===== src/rtl/sram_burst_master.sv =====
// Burst master for a simple synchronous SRAM: accepts one write or read burst command,
// streams write words out to the SRAM or SRAM words into a one-deep read buffer, and
// pulses done when the burst is complete.
module sram_burst_master #(
  parameter int unsigned aw = 12,
  parameter int unsigned dw = 16,
  parameter int unsigned lw = 8
) (
  input  logic          clk,
  input  logic          rst,
  // command channel
  input  logic          cmd_valid,
  output logic          cmd_ready,
  input  logic          cmd_wr,
  input  logic [aw-1:0] cmd_addr,
  input  logic [lw-1:0] cmd_len,
  // write stream
  input  logic [dw-1:0] wr_data,
  input  logic          wr_valid,
  output logic          wr_ready,
  // read stream
  output logic [dw-1:0] rd_data,
  output logic          rd_valid,
  input  logic          rd_ready,
  output logic          done,
  // SRAM side
  output logic          ao_ce,
  output logic          ao_we,
  output logic          ao_oe,
  output logic [aw-1:0] ao_addr_w,
  output logic [aw-1:0] ao_addr_r,
  output logic [dw-1:0] ao_data,
  input  logic [dw-1:0] ai_data,
  input  logic          ai_valid
);

  typedef enum logic [2:0] {
    StIdle  = 3'd0,
    StWr    = 3'd1,
    StRd    = 3'd2,
    StDrain = 3'd3,
    StDone  = 3'd4
  } state_e;

  state_e        r_state, w_state_d;
  logic [aw-1:0] r_addr, w_addr_d;
  logic [lw-1:0] r_cnt, w_cnt_d;
  logic [lw-1:0] r_len, w_len_d;
  logic          r_rd_valid, w_rd_valid_d;
  logic [dw-1:0] r_rd_data, w_rd_data_d;
  logic          r_ce, w_ce_d;
  logic          r_we, w_we_d;
  logic          r_oe, w_oe_d;
  logic [aw-1:0] r_addr_w, w_addr_w_d;
  logic [aw-1:0] r_addr_r, w_addr_r_d;
  logic [dw-1:0] r_data, w_data_d;
  logic          w_last;

  assign w_last = (r_cnt == r_len);

  // Next-state, datapath and registered-output decode for the burst sequencer.
  always_comb begin
    w_state_d    = r_state;
    w_addr_d     = r_addr;
    w_cnt_d      = r_cnt;
    w_len_d      = r_len;
    w_rd_valid_d = r_rd_valid;
    w_rd_data_d  = r_rd_data;
    w_ce_d       = 1'b0;
    w_we_d       = 1'b0;
    w_oe_d       = 1'b0;
    w_addr_w_d   = r_addr_w;
    w_addr_r_d   = r_addr_r;
    w_data_d     = r_data;

    unique case (r_state)
      StIdle: begin
        if (cmd_valid) begin
          w_addr_d = cmd_addr;
          w_len_d  = cmd_len;
          w_cnt_d  = '0;
          if (cmd_wr) begin
            w_state_d = StWr;
          end else begin
            // Start presenting the first read address right away.
            w_state_d  = StRd;
            w_ce_d     = 1'b1;
            w_oe_d     = 1'b1;
            w_addr_r_d = cmd_addr;
          end
        end
      end

      StWr: begin
        if (wr_valid) begin
          w_ce_d     = 1'b1;
          w_we_d     = 1'b1;
          w_addr_w_d = r_addr;
          w_data_d   = wr_data;
          w_addr_d   = r_addr + 1'b1;
          w_cnt_d    = r_cnt + 1'b1;
          if (w_last) begin
            w_state_d = StDone;
          end
        end
      end

      StRd: begin
        if (rd_ready) begin
          w_rd_valid_d = 1'b0;
        end
        // A full buffer that is not being drained blocks capture; the address is held
        // so the SRAM keeps re-presenting the same word.
        if (ai_valid && (!r_rd_valid || rd_ready)) begin
          w_rd_data_d  = ai_data;
          w_rd_valid_d = 1'b1;
          w_addr_d     = r_addr + 1'b1;
          w_cnt_d      = r_cnt + 1'b1;
          if (w_last) begin
            w_state_d = StDrain;
          end
        end
        if (w_state_d == StRd) begin
          w_ce_d     = 1'b1;
          w_oe_d     = 1'b1;
          w_addr_r_d = w_addr_d;
        end
      end

      StDrain: begin
        if (r_rd_valid && rd_ready) begin
          w_rd_valid_d = 1'b0;
          w_state_d    = StDone;
        end
      end

      StDone: begin
        w_state_d = StIdle;
      end

      default: begin
        w_state_d = StIdle;
      end
    endcase
  end

  // State and registered outputs; reset aborts any burst in flight.
  always_ff @(posedge clk or negedge rst) begin
    if (!rst) begin
      r_state    <= StIdle;
      r_addr     <= '0;
      r_cnt      <= '0;
      r_len      <= '0;
      r_rd_valid <= 1'b0;
      r_rd_data  <= '0;
      r_ce       <= 1'b0;
      r_we       <= 1'b0;
      r_oe       <= 1'b0;
      r_addr_w   <= '0;
      r_addr_r   <= '0;
      r_data     <= '0;
    end else begin
      r_state    <= w_state_d;
      r_addr     <= w_addr_d;
      r_cnt      <= w_cnt_d;
      r_len      <= w_len_d;
      r_rd_valid <= w_rd_valid_d;
      r_rd_data  <= w_rd_data_d;
      r_ce       <= w_ce_d;
      r_we       <= w_we_d;
      r_oe       <= w_oe_d;
      r_addr_w   <= w_addr_w_d;
      r_addr_r   <= w_addr_r_d;
      r_data     <= w_data_d;
    end
  end

  assign cmd_ready = (r_state == StIdle);
  assign wr_ready  = (r_state == StWr);
  assign done      = (r_state == StDone);
  assign rd_valid  = r_rd_valid;
  assign rd_data   = r_rd_data;
  assign ao_ce     = r_ce;
  assign ao_we     = r_we;
  assign ao_oe     = r_oe;
  assign ao_addr_w = r_addr_w;
  assign ao_addr_r = r_addr_r;
  assign ao_data   = r_data;

endmodule


===== config.mk =====
export PLATFORM = ihp-sg13g2
export DESIGN_NAME = sram_burst_master
export DESIGN_NICKNAME = d
export VERILOG_FILES = /design/src/rtl/sram_burst_master.sv
export SDC_FILE = /design/constraint.sdc
export NUM_CORES = 1
export LEC_CHECK = 0
export ABC_AREA = 1
export BUFFER_PORTS_ARGS = -buffer_cell sg13g2_buf_2
export CAP_MARGIN = 20
export CORE_AREA = 18 18 145 148
export CTS_CLUSTER_SIZE = 7
export DETAILED_ROUTE_END_ITERATION = 8
export DIE_AREA = 0 0 163 166
export MAX_ROUTING_LAYER = Metal4
export PLACE_DENSITY = 0.77
export SLEW_MARGIN = 10
export SYNTH_ARGS = -nofsm -noshare
export SYNTH_HDL_FRONTEND = slang
export SYNTH_SLANG_ARGS = --single-unit
export TNS_END_PERCENT = 1

===== constraint.sdc =====
create_clock -name clk -period 1.15 [get_ports clk]
set_input_delay 0.0575 -clock clk [delete_from_list [all_inputs] [get_ports clk]]
set_output_delay 0.0575 -clock clk [all_outputs]
set_load 0.01 [all_outputs]

==> After elaboration in Yosys (flattened, before gate mapping) <==
Cells that the tools add are included.
Widths: inputs -> output; s select.
{ "totals": {"reg_bits": 91, "input_bits": 59, "out_inout_bits": 63, "word_cells": 76} }
{ "classes": {"addsub": 2, "n_eq_ne": 14, "muxes": 32, "reduce_logical": 16} }
{ "op_table": {"columns": ["operator", "n"], "rows": [
  ["$mux 12", 6],
  ["$pmux 12 s3", 1],
  ["$mux 8", 3],
  ["$pmux 12 s2", 1],
  ["$pmux 8 s3", 1],
  ["$mux 3", 7],
  ["$add 12x1->12 const B", 1],
  ["$ne 2x2->1 const B", 6],
  ["$pmux 3 s4", 1],
  ["$reduce_and 4->1", 3],
  ["$eq 3x2->1 const B", 3],
  ["$add 8x1->8 const B", 1],
  ["$eq 8x8->1", 1],
  ["$mux 1", 8],
  ["$reduce_and 2->1", 3],
  ["$reduce_and 3->1", 2],
  ["$pmux 1 s2", 2],
  ["$reduce_bool 2->1", 2],
  ["$eq 3x1->1 const B", 1],
  ["$eq 3x3->1 const B", 1],
  ["$logic_not 3->1", 1],
  ["$ne 3x3->1 const B", 1],
  ["$pmux 1 s3", 1],
  ["$reduce_bool 3->1", 1],
  ["5 further kinds", 6]
]} }

==> Logic depth before layout (Yosys ltp) <==
Gate-level depths: netlist of the first run.
{ "logic_depth": {"depth_word": 8, "depth_mapped": 12, "mapped_depth_nobuf": 12} }

==> Least setup slack after synthesis of the first run <==
OpenSTA, ideal clock, no wires.
{ "synth_path": {"path_type": "flip-flop to flip-flop", "start": "register r_addr[0]", "end": "register r_addr[10]", "setup_time_ns": 0.120, "arrival_time_ns": 1.168, "t_required_ns": 1.030, "slack_ns": -0.138, "path_stages_with_launch": 11, "n_path_buf": 0, "synth_period_minus_slack_ns": 1.288, "cell_sequence": "dfrbpq_1 -> nand2_2 -> nor3_2 -> nand4_1 -> nor3_2 -> nand2_2 -> xnor2_1 -> nand2_1 -> o21ai_1 -> nor2_1 -> nor2_1"} }
{ "synth_between": {"elab_chain_cells": 3, "word_cells_on_any_way": 4, "classes_between": "add/sub (1); mux (3)"} }
{ "synth_rtl": {"columns": ["element", "line_no", "rtl"], "rows": [
  ["start: declaration", "46", "logic [aw-1:0] r_addr, w_addr_d;"],
  ["start signal: assignment", "164", "r_addr <= w_addr_d;"],
  ["$add 12x1->12 (*)", "100, 117", null],
  ["$mux 12, on equally long branches", "114, 95", null],
  ["$pmux 12 s3 (*)", "76", "unique case (r_state)"]
]} }
Mark *: on every way between the ends. The rest lies on a longest branch, timed or not. The select of a mux whose other input is x is not followed.
A chain may end at the register's enable or synchronous reset.

==> Final worst setup path of the first run <==
{ "layout_path": {"start": "register r_addr[0]", "end": "register r_addr[11]"} }
Same word-level chain as after synthesis.

==> run metrics, run 1 <==
Root Buffer buf_4; Clock Path Buffers 2; DP HPWL 13100 µm; Area Overhead vs Synth 47.6%; fin util 68.4%; core box area 16300 µm²; failing checks max-fanout violations, negative setup slack; Min-Delay Path Class in -> reg; Synth area leaders dfrbpq_1 (59%), mux2_1 (9.6%), a21oi_1 (4.4%), nor2_1 (3.7%), a22oi_1 (2.9%); Comb power frac 38.7%; final setup vio count 54; kind of critical path reg -> reg; Skew-Pair Late Insertion Delay 0.33 ns; number of max-fanout violations in the final report 1; Final Hold Vio Count 0; Max FO, Critical Path 5; max frequency 0.686 GHz; Yosys cell types 31; most frequent cells in the layout buf_2 (141), dfrbpq_1 (86), buf_1 (86), dlygate4sd3_1 (52), mux2_1 (40); P_int 10300 µW; via count 3991; 1st-pass router iterations 4; nets@finish 750; final instance area 11100 µm²; Post-Syn Area per Cell 19.3 µm²; DRC 0; YS warnings 1; GRT Resource Usage Total 12.8%; Antenna Nets Post-Route 0; TritonCTS buffer count 17; vias per inst 5.75; Synth Flop Type dfrbpq_1; share of layout cells above drive strength 1 31.3%; Switching Share 28.4%; Worst EP required 1.37 ns; Final min period 1.46 ns; remaining global-route overflow 0; io pins 122; GRT busiest layer Metal2; Yosys top cell area share 59.1%; Metal4 Use GR 0%; vias in the first global route 4093; Final Max Tran Viols 0; Max-slew headroom 90.6%; num rows 34; Starting Density 46.3%; initial antenna violation count 0; grt Metal3 use 13.5%; CTS sink cnt 91; final worst slack -0.308 ns; clk_skew 0.00409 ns; Post-Place Setup Slack -0.278 ns; pwr dens 1290 nW/µm²; Worst Path Arrival 1.67 ns; Worst Setup End Kind register; max_cap viols 0; Die Span X 163 µm; peak supply drop 26.3 mV; status finished, violations left; WL/cell 26.7 µm; RSZ-0062 raised after global routing true; IO buf count 121; sequential group share of total power 48.4%; Total Power 14400 µW; CTS H-tree depth 4; DRT Wirelength 18500 µm; chip height 166 µm; Syn Inst Count 391; placed cell area 9500 µm²; fin crit share 127%; crit start category register; Seq/Total Area, Yosys 59.1%; Die ar. 27100 µm²; worst-case reg-to-reg path depth 11; Psw 4090 µW; drt first-iter violations 271; syn nets 450; CTS tree done; LEAKAGE 0.427 µW; Seq cells post-synth 91; worst slew pin tran 0.235 ns; n_diodes 0; largest net degree at the start of global routing 17; grt Metal2 use 24.7%; hold path depth 4; most common cell after layout, fill and taps aside buf_2; n_taps 0; first-pass GRT wire length 28800 µm; cell taking the most area after synthesis dfrbpq_1; Clock power frac 12.9%; GPL Wtd Cong 0.620; Syn Std Cell Area 7540 µm²; register clock-pin slew on the reported worst setup and hold paths 0.04 ns
==> stage by stage <==
stage,std cells,setup TNS (ns),hold slack [ns]
2_1_floorplan,391,-2.89,0.155
3_3_place_gp,607,-2.22,0.246
3_5_place_dp,609,-5.84,0.247
4_1_cts,691,-3.52,0.0110
5_1_grt,694,-10.88,0.00422
6_report,694,-5.22,0.0251
==> sequential cells by signal, indices dropped and copies added (netlist names) <==
register   flops
ao_data       16
rd_data       16
ao_addr_r     12
ao_addr_w     12
r_addr        12
r_cnt          8
r_len          8
r_state        3
ao_ce          1
ao_oe          1
ao_we          1
rd_valid       1
==> kinds of logic (layout without fill, tap and decap cells) <==
kind of cell,count (synthesis),count (layout),share of synthesized area [%]
multiplexers,40,40,9.62
flip-flops,91,91,59.1
XOR/XNOR,17,17,3.27
AND/OR/NAND/NOR,107,107,12.0
AO/OA/AOI/OAI,85,85,11.5
buffers and inverters,51,354,4.55
==> per-layer routing <==
metal | wire [µm] | vias up
Metal1 | - | 2020
Metal2 | 10100 | 1832
Metal3 | 7480 | 139
Metal4 | 933 | 0
Metal5 | 0 | -
==> final cells by class <==
class / instances / area, µm²
inverter: 37 / 214
clock inverter: 5 / 27.2
timing repair buffer: 295 / 3190
clock buffer: 17 / 392
multi-input combinational: 249 / 2850
sequential: 91 / 4470
fill: 712 / 5150
==> cells in the mapped netlist (all sizes together), types with 8 or more instances <==
library cell,n
xnor2,9
mux2,40
xor2,8
inv,37
o21ai,16
nand2,29
a21oi,37
a221oi,8
dfrbpq,91
a22oi,20
nor2b,9
nor2,44
nor3,9
buf,14
==> critical path, cell delays in order, from the launching register on <==
cell      delay [ns]
dfrbpq_2        0.19
nand2_2         0.07
nor3_2          0.15
nand4_1         0.18
buf_2           0.14
nor3_2          0.10
buf_8           0.11
nand4_1         0.13
nand3_1         0.09
nand2_2         0.07
nor2_1          0.08
nor2b_1         0.04
==> final timing paths <==
path                       slack (ns)                startpoint                        end
setup / recovery                -0.31     r_addr[0]$_DFFE_PN0P_     r_addr[11]$_DFFE_PN0P_
hold / removal                   0.03                    cmd_wr            ao_ce$_DFF_PN0_
setup reg to reg                -0.31     r_addr[0]$_DFFE_PN0P_     r_addr[11]$_DFFE_PN0P_
hold reg to reg                  0.30  ao_addr_w[8]$_DFFE_PN0P_   ao_addr_w[8]$_DFFE_PN0P_
max in group asynchronous        0.15                       rst   ao_addr_r[5]$_DFFE_PN0P_
min in group asynchronous        0.35                       rst  ao_addr_w[10]$_DFFE_PN0P_
==> power groups by stage <==
| stage | combinational [µW] | sequential [µW] | clock, µW |
|---|---|---|---|
| floorplan | 2470 | 7080 | 0 |
| global placement | 4700 | 6900 | 0 |
| CTS | 5310 | 6930 | 1890 |
| global route | 6110 | 7070 | 2010 |
| detailed placement | 4850 | 6960 | 0 |
| finish | 5570 | 6960 | 1850 |
==> repair_timing <==
item                                    CTS  global route
setup buffers                             8             4
pin swaps                                13             9
resized for setup                        25            22
hold buffers                             52             0
endpoints found under the setup margin   65            69
hold endpoints to repair                 59             0
Note: power is estimated with default switching activity, not from simulation.
==> inputs of run 2 (changes only) <==
--- a/config.mk
+++ b/config.mk
@@ -14,6 +14,7 @@
 export DIE_AREA = 0 0 163 166
 export MAX_ROUTING_LAYER = Metal4
 export PLACE_DENSITY = 0.77
+export REMOVE_ABC_BUFFERS = 1
 export SLEW_MARGIN = 10
 export SYNTH_ARGS = -nofsm -noshare
 export SYNTH_HDL_FRONTEND = slang
==> run 2 against run 1 <==
The run still ends with max-fanout violations, negative setup slack unresolved; sequential share of layout area increased by 0.96 points; register-to-register slack better by 0.15 ns; cell area down 2.3%; setup slack improved by 0.15 ns; power decreased by 1.8%; combinational power decreased by 4.5%; sequential cell count is the same; cell count shrank 3.3%; via count decreased by 3.9%; sequential power about the same; clock skew increased by 0.0053 ns; global-route usage is 0.31 points lower; critical path type unchanged; largest cell class unchanged; largest power group unchanged.
==> run metrics, run 2 (synthesis results as in run 1) <==
status finished, violations left; failing checks max-fanout violations, negative setup slack; pwr dens 1300 nW/µm²; Final Hold Vio Count 0; DP HPWL 13000 µm; Buf/Inv on CP 0; Psw 3960 µW; Starting Density 46.3%; initial antenna violation count 0; DRT Wirelength 17900 µm; RSZ-0062 raised after global routing true; Total Power 14100 µW; vias per inst 5.71; CTS H-tree depth 4; Worst EP required 1.36 ns; clk_skew 0.00944 ns; worst hold slack 0.0145 ns; Metal4 WL 515 µm; 1st-pass router iterations 4; Worst Setup End Kind register; Final min period 1.31 ns; R2R Setup Slk -0.16 ns; Hold Path Sink ao_ce$_DFF_PN0_; via count 3834; Area Overhead vs Synth 44.2%; drt first-iter violations 195; Die ar. 27100 µm²; number of max-fanout violations in the final report 1; r2r startpoint r_addr[0]$_DFFE_PN0P_; core box area 16300 µm²; share of layout cells above drive strength 1 30.4%; n_diodes 0; Root Buffer buf_4; CTS sink cnt 91; critical-path cell list nand2_2 > nor3_2 > nand4_1 > nor3_2 > nand2_2 > xnor2_1 > nand2_1 > o21ai_1 > nor2_1 > nor2_1; GPL Wtd Cong 0.629; P_int 10100 µW; hold path depth 4; WL/cell 26.7 µm; Max-slew headroom 90.6%; Die Span X 163 µm; Max FO, Critical Path 5; peak supply drop 22.2 mV; sequential group share of total power 49.3%; GRT Resource Usage Total 12.5%; chip height 166 µm; worst-case reg-to-reg path depth 10; Worst path slowest cell nor3_2; Min-Delay Path Class in -> reg; most common cell after layout, fill and taps aside buf_2; Metal2 WL 9930 µm; worst slew pin tran 0.235 ns; Worst Path Arrival 1.52 ns; hold path startpoint cmd_wr; FF-to-FF End r_addr[10]$_DFFE_PN0P_; nets@finish 727; fin crit share 114%; LEAKAGE 0.434 µW; CTS tree done; Switching Share 28.1%; fillcell total 749; remaining global-route overflow 0; Clock power frac 13.0%; Skew-Pair Late Insertion Delay 0.34 ns; vias in the first global route 4076; register clock-pin slew on the reported worst setup and hold paths 0.04 ns; max_cap viols 0; final setup vio count 29; Antenna Nets Post-Route 0; io pins 122; most frequent cells in the layout buf_2 (133), dfrbpq_1 (85), buf_1 (71), dlygate4sd3_1 (53), mux2_1 (40); Comb power frac 37.7%; crit start category register; TritonCTS buffer count 17; IO buf count 121; family with the most delay on the worst path simple AND/OR/NAND/NOR gates; n_taps 0; DRC 0; num rows 34; Final Max Tran Viols 0; routed wl Metal3 7490 µm; crit-path max cell delay 0.21 ns; largest net degree at the start of global routing 17; Post-Place Setup Slack -0.163 ns; final worst slack -0.162 ns; Clock Path Buffers 2; first-pass GRT wire length 28200 µm; max frequency 0.762 GHz; kind of critical path reg -> reg
## run 2: cell count changes in the layout (fill, tap and decap cells not counted), sizes merged
cell,change
buf,-24
dlygate4sd3,+1
## run 2: how the worst max path moves through the flow
stage / from / endpoint / slack, ns / cells past startpoint
finish: r_addr[0]$_DFFE_PN0P_ / r_addr[10]$_DFFE_PN0P_ / -0.16 / 10
global route: r_addr[2]$_DFFE_PN0P_ / r_addr[10]$_DFFE_PN0P_ / -0.29 / 10
CTS: r_addr[2]$_DFFE_PN0P_ / r_addr[10]$_DFFE_PN0P_ / -0.12 / 10
detailed placement: r_cnt[1]$_DFFE_PN0P_ / ao_addr_r[7]$_DFFE_PN0P_ / -0.16 / 10
global placement: r_cnt[1]$_DFFE_PN0P_ / ao_addr_r[2]$_DFFE_PN0P_ / -0.12 / 9
floorplan: r_state[2]$_DFFE_PN0P_ / ao_data[0]$_DFFE_PN0P_ / -0.69 / 4
## run 2: area by class of cell
class	instances	area (µm²)	area share, %
clock buffer	17	392	3.60
clock inverter	5	27.2	0.250
sequential	91	4470	41.1
multi-input combinational	249	2820	26.0
timing repair buffer	272	2950	27.2
inverter	37	214	1.97
## run 2: power by group through the flow
stage / Combinational, µW / Sequential [µW] / Clock [µW]
floorplan: 2340 / 7080 / 0
global placement: 4740 / 6890 / 0
detailed placement: 4920 / 6950 / 0
CTS: 5190 / 6930 / 1870
global route: 5830 / 7070 / 2000
finish: 5320 / 6950 / 1830
## run 2: what timing repair did
action / in CTS / in global routing
pin swaps: 3 / 6
endpoints found under the setup margin: 72 / 82
cloned: 0 / 0
resized for setup: 20 / 18
setup buffers: 0 / 1
hold buffers: 53 / 0
endpoints found under the hold margin: 65 / 0
## run 2: layer usage
metal | share of wire [%] | track usage [%] | vias up
Metal1 | - | - | 1971
Metal3 | 42 | 13.5 | 96
Metal4 | 2.9 | 0.212 | 0
Metal5 | 0 | - | -
Metal2 | 55 | 23.5 | 1767
## run 2: worst min-delay path: stages
cell and delay (ns):
buf_2 0.06, inv_1 0.05, a21oi_1 0.07, nand3b_1 0.05
## run 2: per-stage QoR
stage	util, %	area, µm²	instances	TNS (ns)
floorplan	-	7410	377	-33.93
global placement	57.8	9410	595	-1.83
detailed placement	57.8	9410	595	-4.28
CTS	66.2	10800	670	-1.76
global route	66.8	10900	671	-5.20
finish	66.8	10900	671	-1.81
